$ cat config.mk
export PLATFORM = asap7
export DESIGN_NAME = bsram_word_bridge_flat
export DESIGN_NICKNAME = d
export VERILOG_FILES = /design/src/rtl/bsram_word_bridge_if.sv /design/src/rtl/bsram_word_bridge.sv /design/src/flat_wrapper.sv
export SDC_FILE = /design/constraint.sdc
export NUM_CORES = 1
export LEC_CHECK = 0
export ABC_CLOCK_PERIOD_IN_PS = 281
export BUFFER_PORTS_ARGS = -buffer_cell BUFx2_ASAP7_75t_R
export CORE_ASPECT_RATIO = 1.2
export CORE_UTILIZATION = 39
export CORNER = TC
export DETAILED_ROUTE_END_ITERATION = 7
export PLACE_DENSITY = 0.71
export SLEW_MARGIN = 20
export SYNTH_ARGS = -nofsm -noshare
export SYNTH_HDL_FRONTEND = slang
export SYNTH_SLANG_ARGS = --single-unit
$ cat constraint.sdc
# times in ps, capacitances in fF
create_clock -name clk -period 281 [get_ports clk]
set_clock_uncertainty 20 [all_clocks]
set_input_delay 28.1 -clock clk [delete_from_list [all_inputs] [get_ports clk]]
set_output_delay 28.1 -clock clk [all_outputs]
set_load 3 [all_outputs]
$ cat src/rtl/bsram_word_bridge_if.sv
// CPU-side word bus of the block-RAM bridge: request and response each use a valid/ready handshake.
// The slave modport is the bridge view. The master modport is the CPU view.
interface bsram_word_bridge_if #(
  parameter int ADDR_W = 15
);
  logic              req_valid;
  logic              req_ready;
  logic              req_we;
  logic [ADDR_W-2:0] req_waddr;
  logic [15:0]       req_wdata;
  logic [1:0]        req_be;
  logic              rsp_valid;
  logic              rsp_ready;
  logic [15:0]       rsp_rdata;

  modport slave (
    input  req_valid, req_we, req_waddr, req_wdata, req_be, rsp_ready,
    output req_ready, rsp_valid, rsp_rdata
  );

  modport master (
    output req_valid, req_we, req_waddr, req_wdata, req_be, rsp_ready,
    input  req_ready, rsp_valid, rsp_rdata
  );
endinterface

$ cat src/rtl/bsram_word_bridge.sv
// Splits each 16-bit CPU word access into two little-endian byte accesses on a 32Kx8 block RAM.
// Ack latency is 2 clocks for writes and 2+RD_LAT for reads; the response is held until rsp_ready.
module bsram_word_bridge #(
  parameter int ADDR_W = 15,
  parameter int RD_LAT = 1
) (
  input  logic              clk,
  input  logic              reset,
  bsram_word_bridge_if.slave cpu,
  output logic              ram_ce,
  output logic              ram_oce,
  output logic              ram_wre,
  output logic              ram_reset,
  output logic [ADDR_W-1:0] ram_ad,
  output logic [7:0]        ram_din,
  input  logic [7:0]        ram_dout
);

  typedef enum logic [2:0] {
    S_IDLE, S_RD_LO, S_RD_HI, S_RD_WAIT, S_WR_LO, S_WR_HI, S_RESP
  } state_t;

  localparam logic LAST_WAIT = (RD_LAT == 2);

  state_t            r_state;
  state_t            w_next;
  logic [ADDR_W-2:0] r_waddr;
  logic [15:0]       r_wdata;
  logic [1:0]        r_be;
  logic [7:0]        r_lo_byte;
  logic              r_wait_cnt;
  logic              r_rsp_valid;
  logic [15:0]       r_rsp_rdata;
  logic              w_lo_cap;
  logic              w_hi_cap;

  // The high byte lands RD_LAT edges after RD_HI; the low byte one edge earlier.
  assign w_hi_cap = (r_state == S_RD_WAIT) && (r_wait_cnt == LAST_WAIT);
  assign w_lo_cap = (RD_LAT == 1) ? (r_state == S_RD_HI)
                                  : ((r_state == S_RD_WAIT) && !r_wait_cnt);

  assign cpu.req_ready = (r_state == S_IDLE);
  assign cpu.rsp_valid = r_rsp_valid;
  assign cpu.rsp_rdata = r_rsp_rdata;
  assign ram_oce       = 1'b1;
  assign ram_reset     = reset;

  always_ff @(posedge clk or posedge reset) begin
    if (reset) r_state <= S_IDLE;
    else       r_state <= w_next;
  end

  always_ff @(posedge clk or posedge reset) begin
    if (reset) begin
      r_waddr     <= '0;
      r_wdata     <= '0;
      r_be        <= '0;
      r_lo_byte   <= '0;
      r_wait_cnt  <= 1'b0;
      r_rsp_valid <= 1'b0;
      r_rsp_rdata <= '0;
    end else begin
      if (r_state == S_IDLE && cpu.req_valid) begin
        r_waddr <= cpu.req_waddr;
        r_wdata <= cpu.req_wdata;
        r_be    <= cpu.req_be;
      end
      r_wait_cnt <= (r_state == S_RD_WAIT) ? r_wait_cnt + 1'b1 : 1'b0;
      if (w_lo_cap) r_lo_byte <= ram_dout;
      if (w_hi_cap) begin
        r_rsp_rdata <= {ram_dout, r_lo_byte};
        r_rsp_valid <= 1'b1;
      end else if (r_state == S_WR_HI) begin
        r_rsp_rdata <= '0;
        r_rsp_valid <= 1'b1;
      end else if (r_state == S_RESP && cpu.rsp_ready) begin
        r_rsp_valid <= 1'b0;
      end
    end
  end

  // Write strobes follow the byte enables so a disabled byte never sees ce with wre.
  always_comb begin
    w_next  = r_state;
    ram_ce  = 1'b0;
    ram_wre = 1'b0;
    ram_ad  = '0;
    ram_din = '0;
    case (r_state)
      S_IDLE: begin
        if (cpu.req_valid) w_next = cpu.req_we ? S_WR_LO : S_RD_LO;
      end
      S_RD_LO: begin
        ram_ce = 1'b1;
        ram_ad = {r_waddr, 1'b0};
        w_next = S_RD_HI;
      end
      S_RD_HI: begin
        ram_ce = 1'b1;
        ram_ad = {r_waddr, 1'b1};
        w_next = S_RD_WAIT;
      end
      S_RD_WAIT: begin
        if (w_hi_cap) w_next = S_RESP;
      end
      S_WR_LO: begin
        ram_ce  = r_be[0];
        ram_wre = r_be[0];
        ram_ad  = {r_waddr, 1'b0};
        ram_din = r_wdata[7:0];
        w_next  = S_WR_HI;
      end
      S_WR_HI: begin
        ram_ce  = r_be[1];
        ram_wre = r_be[1];
        ram_ad  = {r_waddr, 1'b1};
        ram_din = r_wdata[15:8];
        w_next  = S_RESP;
      end
      S_RESP: begin
        if (cpu.rsp_ready) w_next = S_IDLE;
      end
      default: w_next = S_IDLE;
    endcase
  end

endmodule

$ cat src/flat_wrapper.sv
// flat-port wrapper written by rule: the top's interface ports become plain ports
module bsram_word_bridge_flat 
#(
  parameter int ADDR_W = 15,
  parameter int RD_LAT = 1
)
  (clk, reset, ram_ce, ram_oce, ram_wre, ram_reset, ram_ad, ram_din, ram_dout, cpu_req_valid, cpu_req_we, cpu_req_waddr, cpu_req_wdata, cpu_req_be, cpu_rsp_ready, cpu_req_ready, cpu_rsp_valid, cpu_rsp_rdata);
  bsram_word_bridge_if #(.ADDR_W(ADDR_W)) cpu_i ();
  input  logic clk;
  input  logic reset;
  output logic ram_ce;
  output logic ram_oce;
  output logic ram_wre;
  output logic ram_reset;
  output logic [ADDR_W-1:0] ram_ad;
  output logic [7:0] ram_din;
  input  logic [7:0] ram_dout;
  input wire logic [$bits(cpu_i.req_valid)-1:0] cpu_req_valid;
  input wire logic [$bits(cpu_i.req_we)-1:0] cpu_req_we;
  input wire logic [$bits(cpu_i.req_waddr)-1:0] cpu_req_waddr;
  input wire logic [$bits(cpu_i.req_wdata)-1:0] cpu_req_wdata;
  input wire logic [$bits(cpu_i.req_be)-1:0] cpu_req_be;
  input wire logic [$bits(cpu_i.rsp_ready)-1:0] cpu_rsp_ready;
  output wire logic [$bits(cpu_i.req_ready)-1:0] cpu_req_ready;
  output wire logic [$bits(cpu_i.rsp_valid)-1:0] cpu_rsp_valid;
  output wire logic [$bits(cpu_i.rsp_rdata)-1:0] cpu_rsp_rdata;
  assign cpu_i.req_valid = cpu_req_valid;
  assign cpu_i.req_we = cpu_req_we;
  assign cpu_i.req_waddr = cpu_req_waddr;
  assign cpu_i.req_wdata = cpu_req_wdata;
  assign cpu_i.req_be = cpu_req_be;
  assign cpu_i.rsp_ready = cpu_rsp_ready;
  assign cpu_req_ready = cpu_i.req_ready;
  assign cpu_rsp_valid = cpu_i.rsp_valid;
  assign cpu_rsp_rdata = cpu_i.rsp_rdata;
  bsram_word_bridge #(.ADDR_W(ADDR_W), .RD_LAT(RD_LAT)) u_core (.clk(clk), .reset(reset), .cpu(cpu_i), .ram_ce(ram_ce), .ram_oce(ram_oce), .ram_wre(ram_wre), .ram_reset(ram_reset), .ram_ad(ram_ad), .ram_din(ram_din), .ram_dout(ram_dout));
endmodule
==> results.sh, run 1 <==
export IMPL_grt_max_degree=62
export IMPL_hpwl_um=621
export IMPL_reg2reg_depth=7
export IMPL_rsz0062_at_grt="true"
export IMPL_worstHoldStart="cpu_req_waddr[6]"
export IMPL_fin_area_um2=66.0
export IMPL_synth_top_area_share_pct=53.5
export IMPL_synth_adder_area_share_pct=0
export IMPL_postSynthAreaPerCell_um2=0.158
export IMPL_place_area_um2=54.0
export IMPL_grtUsagem4_pct=3.34
export IMPL_timing_rr_end="u_core.r_waddr[8]"
export IMPL_r2r_start="u_core.r_state[2]"
export IMPL_cts_clk_slew_worst_paths_ps=20
export IMPL_grt_usage_pct=8.11
export IMPL_dieWidth_um=11.6
export IMPL_timing_slew_headroom_pct=66.9
export IMPL_yosysWarnings=1
export IMPL_power_density_nw_per_um2=25100
export IMPL_rows=42
export IMPL_synth_comb_area_leader="simple AND/OR/NAND/NOR gates"
export IMPL_core_um2=108
export IMPL_drive_above_1_share_pct=53.9
export IMPL_fin_crit_sh_pct=114
export IMPL_hold_depth=4
export IMPL_cts_root_buf="BUFx4"
export IMPL_crit_path_max_fanout=7
export IMPL_use_m2_pct=17.1
export IMPL_port_buffers=88
export IMPL_layout_cells_most_common_list="195 x BUFx2, 62 x TIEHIx1, 61 x DFFASRHQNx1, 42 x NAND2x1, 42 x OA21x2"
export IMPL_hold_class="in -> reg"
export IMPL_status="complete, but fails checks"
export IMPL_area_delta_synth_final_pct=52.6
export IMPL_pin_count=90
export IMPL_critPathKind="reg -> out"
export IMPL_num_antenna_cells=0
export IMPL_cts_sinks=61
export IMPL_synth_top_area_cell="DFFASRHQNx1"
export IMPL_drcViolationCount=0
export IMPL_top_usage_layer="M2"
export IMPL_total_power_uw=1660
export IMPL_synthesis_area_um2=43.2
export IMPL_dp_cells=500
export IMPL_peakVddDrop_mv=9.26
export IMPL_p_leak_uw=0.0485
export IMPL_yosys_area_share_xor_xnor_pct=0.742
export IMPL_start_kind="flip-flop"
export IMPL_wire_per_inst_um=1.62
export IMPL_cts_max_path_buffers=2
export IMPL_final_nets=600
export IMPL_insertion_delay_ps=61
export IMPL_viasPerCell=5.70
export IMPL_grt_pass1_vias=3516
export IMPL_max_slew_worst_pin_slew_ps=106
export IMPL_whs_ps=2.17
export IMPL_clock_fmax_ghz=3.11
export IMPL_cap_violations=0
export IMPL_netlist_top_cells_area="DFFASRHQNx1 53%, OA21x2 9.9%, NAND2x1 8.5%"
export IMPL_slew_viol_final=0
export IMPL_die_area_um2=157
export IMPL_layout_min_cycle_time_ps=322
export IMPL_instances_no_fill=644
export IMPL_drt_antenna_violating_nets=0
export IMPL_r2r_slack_ps=3
export IMPL_grt_first_pass_wirelength_um=1640
export IMPL_setup_viol=25
export IMPL_vias=3674
export IMPL_gp_congestion=0.544
export IMPL_hold_viol=0
export IMPL_numCtsBuffers=9
export IMPL_drt_iter0_markers=82
export IMPL_cp_end_kind="output port"
export IMPL_synth_simple_area_share_pct=19.1
export IMPL_start_util_pct=39.9
export IMPL_worstPathArrival_ps=274
export IMPL_wirelength_um=1040
export IMPL_netlist_instances=274
export IMPL_grtUsagem3_pct=16.2
export IMPL_grt_overflow=0
export IMPL_min_to="u_core.r_waddr[6]"
export IMPL_synth_cell_type_count=31
export IMPL_failed_checks="negative setup slack"
export IMPL_yosys_register_bits=61
export IMPL_final_common_cell="BUFx2"
export IMPL_cts_max_level=3
export IMPL_layout_setup_ws_ps=-40.6
export IMPL_die_h_um=13.5
export IMPL_cts_tree="built"
export IMPL_worstPathRequired_ps=233
export IMPL_first_pass_iters=3
export IMPL_synth_compound_area_share_pct=18.9
export IMPL_yosysSeqAreaShare_pct=53.5
==> state kept, by name, summed over array words and instances, names as in the netlist <==
name / cells
u_core.cpu.rsp_rdata: 16
u_core.r_wdata: 16
u_core.r_waddr: 14
u_core.r_lo_byte: 8
u_core.r_state: 3
u_core.r_be: 2
u_core.cpu.rsp_valid: 1
u_core.r_wait_cnt: 1
==> per-layer routing <==
| layer | share of wire, % | vias up | routed length [µm] |
|---|---|---|---|
| M7 | 0 | - | 0 |
| M6 | 0 | 0 | 0 |
| M5 | 4.7 | 0 | 49 |
| M4 | 9.1 | 53 | 95 |
| M3 | 51 | 236 | 531 |
| M2 | 35 | 1983 | 365 |
| M1 | - | 1402 | - |
==> repair_timing <==
action | 4_1_cts | 5_1_grt
hold endpoints to repair | 112 | 13
endpoints found under the setup margin | 25 | 33
pin swaps | 6 | 1
resized for setup | 17 | 8
gates cloned | 2 | 2
setup buffers | 6 | 1
hold buffers | 104 | 13
==> worst max-delay path by stage <==
| stage | start | endpoint |
|---|---|---|
| global placement | u_core.r_state[0] | ram_wre |
| global route | u_core.r_state[0] | ram_din[1] |
| CTS | u_core.r_state[0] | ram_din[1] |
| finish | u_core.r_state[2] | ram_ad[12] |
| detailed placement | u_core.r_state[0] | ram_din[2] |
| floorplan | u_core.r_state[2] | ram_ad[0] |
==> critical path, cell delays in order, from the launching register on <==
cell and delay, ps:
DFFASRHQNx1 70, NAND2x1 37, XNOR2x2 59, NOR2x1 16
BUFx2 26
==> power by group <==
part / switching [µW] / internal, µW / leakage (µW)
Sequential: 93.2 / 416 / 0.0111
Clock: 93.2 / 114 / 0.00234
Combinational: 474 / 465 / 0.0351
Total: 661 / 995 / 0.0485
==> synth_stat cells, drive strengths merged <==
cell type and n:
AND2 1, AND3 13, AND4 1, AO21 10, AO22 1, AO32 1, AOI21 2, BUF 20
DFFASRHQN 61, INV 23, NAND2 43, NOR2 16, NOR3 1, OA21 42, OAI21 10, OAI22 9
OR2 1, OR3 13, OR4 3, TIEHI 1, XNOR2 1, XOR2 1
==> kinds of logic (layout without fill, tap and decap cells) <==
logic type	count (synthesis)	count (layout)
AO/OA/AOI/OAI	75	75
AND/OR/NAND/NOR	92	92
XOR/XNOR	2	3
flip-flops	61	61
other	1	62
buffers and inverters	43	267
==> stage by stage <==
step,setup TNS [ps],utilization (%),worst slack (ps)
finish,-906,60.9,-40.6
global route,-1146,60.9,-50.8
CTS,-910,59.5,-40.6
detailed placement,0,49.8,8.36
global placement,0,49.8,11.4
floorplan,0,-,11.3
==> cell type report <==
type	instances	area, µm²
Multi-Input combinational cell	170	16.9
Fill cell	558	42.4
Clock inverter	2	0.160
Sequential cell	61	23.1
Inverter	23	1.15
Tap cell	84	2.45
Clock buffer	14	1.72
Tie cell	62	2.71
Timing Repair Buffer	228	17.7
Note: power is estimated with default switching activity, not from simulation.
==> inputs of run 2 (changes only) <==
--- a/config.mk
+++ b/config.mk
@@ -8,10 +8,10 @@
 export ABC_CLOCK_PERIOD_IN_PS = 281
 export BUFFER_PORTS_ARGS = -buffer_cell BUFx2_ASAP7_75t_R
 export CORE_ASPECT_RATIO = 1.2
-export CORE_UTILIZATION = 39
+export CORE_UTILIZATION = 47
 export CORNER = TC
 export DETAILED_ROUTE_END_ITERATION = 7
-export PLACE_DENSITY = 0.71
+export PLACE_DENSITY = 0.81
 export SLEW_MARGIN = 20
 export SYNTH_ARGS = -nofsm -noshare
 export SYNTH_HDL_FRONTEND = slang
==> run 2 against run 1 <==
Effect of this change:
- the run ends with negative hold slack, negative setup slack unresolved
- worst hold slack got worse by 9.3 ps
- critical path depth up 2
- first-iteration DRC count rose by 12%
- wire length rose by 35%
- combinational power grew 31%
- critical path type unchanged
- largest power group unchanged
==> results.sh, run 2 (same netlist as run 1, synthesis figures left out) <==
export IMPL_cts_sinks=61
export IMPL_peakVddDrop_mv=9.29
export IMPL_hpwl_um=605
export IMPL_critPathKind="reg -> out"
export IMPL_status="complete, but fails checks"
export IMPL_total_power_uw=1920
export IMPL_cts_max_level=3
export IMPL_numCtsBuffers=9
export IMPL_setup_viol=77
export IMPL_start_kind="flip-flop"
export IMPL_core_um2=89.2
export IMPL_cts_root_buf="BUFx2"
export IMPL_cp_top_family="buffers and inverters"
export IMPL_slowest_stage="DFFASRHQNx1"
export IMPL_grt_max_degree=62
export IMPL_layout_cells_most_common_list="202 x BUFx2, 62 x TIEHIx1, 61 x DFFASRHQNx1, 42 x OA21x2, 37 x BUFx6f"
export IMPL_cp_num_buf_inv=3
export IMPL_drt_iter0_markers=92
export IMPL_power_density_nw_per_um2=26900
export IMPL_layout_setup_ws_ps=-61.0
export IMPL_hold_viol=4
export IMPL_die_area_um2=134
export IMPL_grt_overflow=0
export IMPL_nFillCells=327
export IMPL_timing_slew_headroom_pct=55.7
export IMPL_grt_usage_pct=10.7
export IMPL_area_delta_synth_final_pct=65.6
export IMPL_gp_congestion=0.529
export IMPL_rsz0062_at_grt="true"
export IMPL_cap_violations=0
export IMPL_failed_checks="negative hold slack, negative setup slack"
export IMPL_worstPathRequired_ps=233
export IMPL_instances_no_fill=670
export IMPL_cts_max_path_buffers=2
export IMPL_dp_cells=497
export IMPL_dieWidth_um=10.8
export IMPL_die_h_um=12.5
export IMPL_final_common_cell="BUFx2"
export IMPL_cpPeakStageDelay_ps=74
export IMPL_max_slew_worst_pin_slew_ps=142
export IMPL_pin_count=90
export IMPL_port_buffers=88
export IMPL_start_util_pct=48.5
export IMPL_vias=4190
export IMPL_wirelength_um=1410
export IMPL_whs_ps=-7.14
export IMPL_first_pass_iters=4
export IMPL_setup_tns_ps=-2117
export IMPL_num_antenna_cells=0
export IMPL_cpMostUsedCell="BUFx6f"
export IMPL_viasPerCell=6.25
export IMPL_grt_pass1_vias=3706
export IMPL_drcViolationCount=0
export IMPL_insertion_delay_ps=69
export IMPL_hold_class="in -> async"
export IMPL_layout_min_cycle_time_ps=342
export IMPL_cts_tree="built"
export IMPL_place_ws_ps=2.01
export IMPL_wire_per_inst_um=2.10
export IMPL_final_nets=634
export IMPL_fin_crit_sh_pct=122
export IMPL_crit_path_max_fanout=5
export IMPL_drive_above_1_share_pct=61.6
export IMPL_cp_cell_sequence="BUFx3 -> NAND2x2 -> XNOR2x2 -> BUFx6f -> NOR2x2 -> BUFx6f"
export IMPL_cts_clk_slew_worst_paths_ps=39
export IMPL_drt_antenna_violating_nets=0
export IMPL_rows=38
export IMPL_grt_first_pass_wirelength_um=1770
export IMPL_clock_fmax_ghz=2.92
export IMPL_cp_end_kind="output port"
export IMPL_worstPathArrival_ps=294
export IMPL_p_leak_uw=0.0567
export IMPL_slew_viol_final=0
[run 2: cell count changes in the layout (fill, tap and decap cells not counted), moves of 4 or more]
cell / delta
NAND2x2: +16
BUFx4: -9
BUFx2: +7
BUFx4f: +4
BUFx3: +6
NOR2x1: -13
BUFx6f: +29
NOR2x2: +13
NAND2x1: -16
[run 2: what timing repair did]
action	CTS	global route
endpoints found under the hold margin	112	23
setup endpoints to repair	26	52
hold buffers	106	23
setup buffers	13	9
pin swaps	5	16
cloned	2	6
resized for setup	43	74
[run 2: metal layers]
layer / up-vias / global-route usage (%) / wire [µm]
M1: 1471 / - / -
M5: 0 / 3.49 / 63
M4: 64 / 4.70 / 176
M3: 378 / 22.9 / 769
M6: 0 / 0 / 0
M2: 2277 / 21.1 / 396
M7: - / 0 / 0
[run 2: final cells by class]
cell class / count / area (µm²) / area share, %
clock buffers: 13 / 1.08 / 1.51
clock inverters: 3 / 0.233 / 0.326
inverters: 23 / 1.17 / 1.63
multi-input cells: 169 / 18.6 / 25.9
flip-flops and latches: 61 / 23.1 / 32.3
well taps: 76 / 2.22 / 3.10
tie cells: 62 / 2.71 / 3.79
repair buffers: 262 / 22.4 / 31.3
repair inverters: 1 / 0.0583 / 0.0815
[run 2: path summary, 6_finish.rpt]
kind,startpoint,end,slack [ps],depth (start not counted)
min reg2reg,u_core.r_lo_byte[7],u_core.cpu.rsp_rdata[7],32,1
min,reset,u_core.r_waddr[12],-7,5
max reg2reg,u_core.r_state[2],u_core.cpu.rsp_rdata[8],-24,8
max,u_core.r_state[2],ram_ad[12],-61,6
max in group asynchronous,reset,u_core.cpu.rsp_rdata[6],188,5
min in group clk,cpu_req_waddr[9],u_core.r_waddr[9],7,5
[run 2: through the flow]
stage          instance area, µm²  util, %
3_5_place_dp                 54.1     60.7
2_1_floorplan                45.9        -
6_report                     71.6     80.2
5_1_grt                      71.6     80.2
4_1_cts                      65.5     73.5
3_3_place_gp                 54.1     60.7
[run 2: where the power goes]
part | switching (µW) | internal [µW] | total (µW)
Clock | 99.5 | 61.6 | 161
Combinational | 577 | 652 | 1230
Sequential | 119 | 414 | 533
Total | 796 | 1130 | 1920
[run 2: worst reg2reg max path: cells and delay by family (launching register included)]
family	cells	stage delay, ps
and+or+nand+nor	2	80
AOI/OAI and AO/OA	1	25
DFF	1	72
buffers and inverters	5	102
==> inputs of run 3 (changes only) <==
--- a/config.mk
+++ b/config.mk
@@ -7,11 +7,13 @@
 export LEC_CHECK = 0
 export ABC_CLOCK_PERIOD_IN_PS = 281
 export BUFFER_PORTS_ARGS = -buffer_cell BUFx2_ASAP7_75t_R
+export CELL_PAD_IN_SITES_DETAIL_PLACEMENT = 1
+export CELL_PAD_IN_SITES_GLOBAL_PLACEMENT = 2
 export CORE_ASPECT_RATIO = 1.2
-export CORE_UTILIZATION = 47
+export CORE_UTILIZATION = 35
 export CORNER = TC
 export DETAILED_ROUTE_END_ITERATION = 7
-export PLACE_DENSITY = 0.81
+export PLACE_DENSITY = 0.88
 export SLEW_MARGIN = 20
 export SYNTH_ARGS = -nofsm -noshare
 export SYNTH_HDL_FRONTEND = slang
==> run 3 against run 2 <==
Effect of this change:
- clock power is 30% higher
- the run ends with negative setup slack unresolved
- worst hold slack better by 9.9 ps
- combinational power is 8% lower
- final cell count is 1.8% lower
- sequential power is 3% lower
- wire length is 8.1% lower
==> results.sh, run 3 (same netlist as run 1, synthesis figures left out) <==
export IMPL_wire_per_inst_um=1.96
export IMPL_hold_depth=4
export IMPL_final_nets=610
export IMPL_reg2reg_depth=7
export IMPL_fin_crit_sh_pct=116
export IMPL_drt_iter0_markers=83
export IMPL_failed_checks="negative setup slack"
export IMPL_cp_end_kind="output port"
export IMPL_cts_clk_slew_worst_paths_ps=22
export IMPL_power_density_nw_per_um2=26800
export IMPL_cts_max_level=3
export IMPL_rsz0062_at_grt="true"
export IMPL_rows=44
export IMPL_critPathKind="reg -> out"
export IMPL_pin_count=90
export IMPL_grt_max_degree=62
export IMPL_dieWidth_um=12.1
export IMPL_vias=3853
export IMPL_cap_violations=0
export IMPL_r2r_slack_ps=-7
export IMPL_timing_rr_end="u_core.r_waddr[8]"
export IMPL_hpwl_um=669
export IMPL_grt_usage_pct=8.43
export IMPL_drcViolationCount=0
export IMPL_r2r_start="u_core.r_state[1]"
export IMPL_setup_tns_ps=-1082
export IMPL_viasPerCell=5.86
export IMPL_layout_setup_ws_ps=-44.6
export IMPL_place_ws_ps=-4.45
export IMPL_cts_root_buf="BUFx4"
export IMPL_slew_viol_final=0
export IMPL_area_delta_synth_final_pct=59.9
export IMPL_first_pass_iters=3
export IMPL_grt_first_pass_wirelength_um=1860
export IMPL_cts_max_path_buffers=2
export IMPL_min_to="u_core.r_wdata[11]"
export IMPL_layout_min_cycle_time_ps=326
export IMPL_hold_viol=0
export IMPL_max_slew_worst_pin_slew_ps=141
export IMPL_num_antenna_cells=0
export IMPL_die_area_um2=172
export IMPL_total_power_uw=1850
export IMPL_worstPathRequired_ps=233
export IMPL_worstHoldStart="cpu_req_wdata[11]"
export IMPL_timing_slew_headroom_pct=56.1
export IMPL_insertion_delay_ps=61
export IMPL_core_um2=120
export IMPL_start_kind="flip-flop"
export IMPL_cts_sinks=61
export IMPL_grt_pass1_vias=3703
export IMPL_setup_viol=58
export IMPL_gp_congestion=0.538
export IMPL_finish_utilization_pct=57.6
export IMPL_numCtsBuffers=9
export IMPL_grt_overflow=0
export IMPL_crit_path_max_fanout=8
export IMPL_worstPathArrival_ps=278
export IMPL_final_common_cell="BUFx2"
export IMPL_place_area_um2=54.9
export IMPL_port_buffers=88
export IMPL_drt_antenna_violating_nets=0
export IMPL_peakVddDrop_mv=7.56
export IMPL_clock_fmax_ghz=3.07
export IMPL_start_util_pct=36.0
export IMPL_status="complete, but fails checks"
export IMPL_layout_cells_most_common_list="179 x BUFx2, 62 x TIEHIx1, 61 x DFFASRHQNx1, 42 x OA21x2, 41 x NAND2x1"
export IMPL_hold_class="in -> reg"
export IMPL_fin_area_um2=69.1
export IMPL_cts_tree="built"
export IMPL_drive_above_1_share_pct=56.8
export IMPL_wirelength_um=1290
export IMPL_die_h_um=14.2
export IMPL_p_leak_uw=0.0537
-- run 3: changes by cell type in the layout (fill, tap and decap cells not counted), sizes merged --
cell	delta
BUF	-23
INV	-2
NAND2	+1
-- run 3: worst max-delay path by stage --
stage / start / end / slack [ps] / depth (start not counted)
4_1_cts: u_core.r_state[0] / ram_ad[9] / -43 / 6
3_3_place_gp: u_core.r_state[2] / ram_ad[13] / 1 / 5
3_5_place_dp: u_core.r_state[2] / ram_ad[9] / -4 / 5
2_1_floorplan: u_core.r_state[2] / ram_ad[0] / 11 / 5
5_1_grt: u_core.r_state[0] / ram_ad[14] / -56 / 6
6_report: u_core.r_state[0] / ram_ad[13] / -45 / 6
-- run 3: routing by layer --
metal  routed length [µm]  share of wire, %  vias to the layer above  GRT usage, %
M1                      -                 -                     1424             -
M6                      0                 0                        0             0
M4                    111               8.6                       45          3.39
M2                    444                34                     2130          17.4
M3                    691                54                      254          17.7
M7                      0                 0                        -             0
M5                     43               3.3                        0          2.57
-- run 3: repair_timing --
item	in CTS	in global routing
cloned	0	6
gates resized for setup	35	34
pin swaps	5	8
setup endpoints to repair	25	66
setup buffers	9	5
hold endpoints to repair	112	7
hold buffers	105	7
-- run 3: where the power goes --
group          internal [µW]  switching (µW)  leakage (µW)
clock network            114            95.1       0.00234
logic                    594             533        0.0403
registers                416             102        0.0111
total                   1120             730        0.0537
-- run 3: stage by stage --
| step | instances | hold slack [ps] |
|---|---|---|
| floorplan | 335 | 16.0 |
| global placement | 510 | 35.3 |
| detailed placement | 510 | 35.2 |
| CTS | 640 | 0.0258 |
| global route | 658 | 0.117 |
| finish | 658 | 2.73 |
-- run 3: final cells by class --
type                            count  area (µm²)
Clock inverter                      2       0.160
Clock buffer                       14        1.72
Timing Repair Buffer              238        20.0
Inverter                           23        1.14
Multi-Input combinational cell    170        17.7
Sequential cell                    61        23.1
Tap cell                           88        2.57
Tie cell                           62        2.71
Fill cell                         903        50.8
-- run 3: worst max-delay path, stage by stage (launching register included) --
cell and delay [ps]:
DFFASRHQNx1 72, BUFx6f 28, NAND2x2 12, XNOR2x2 42, BUFx12f 25, NOR2x2 14
BUFx6f 19
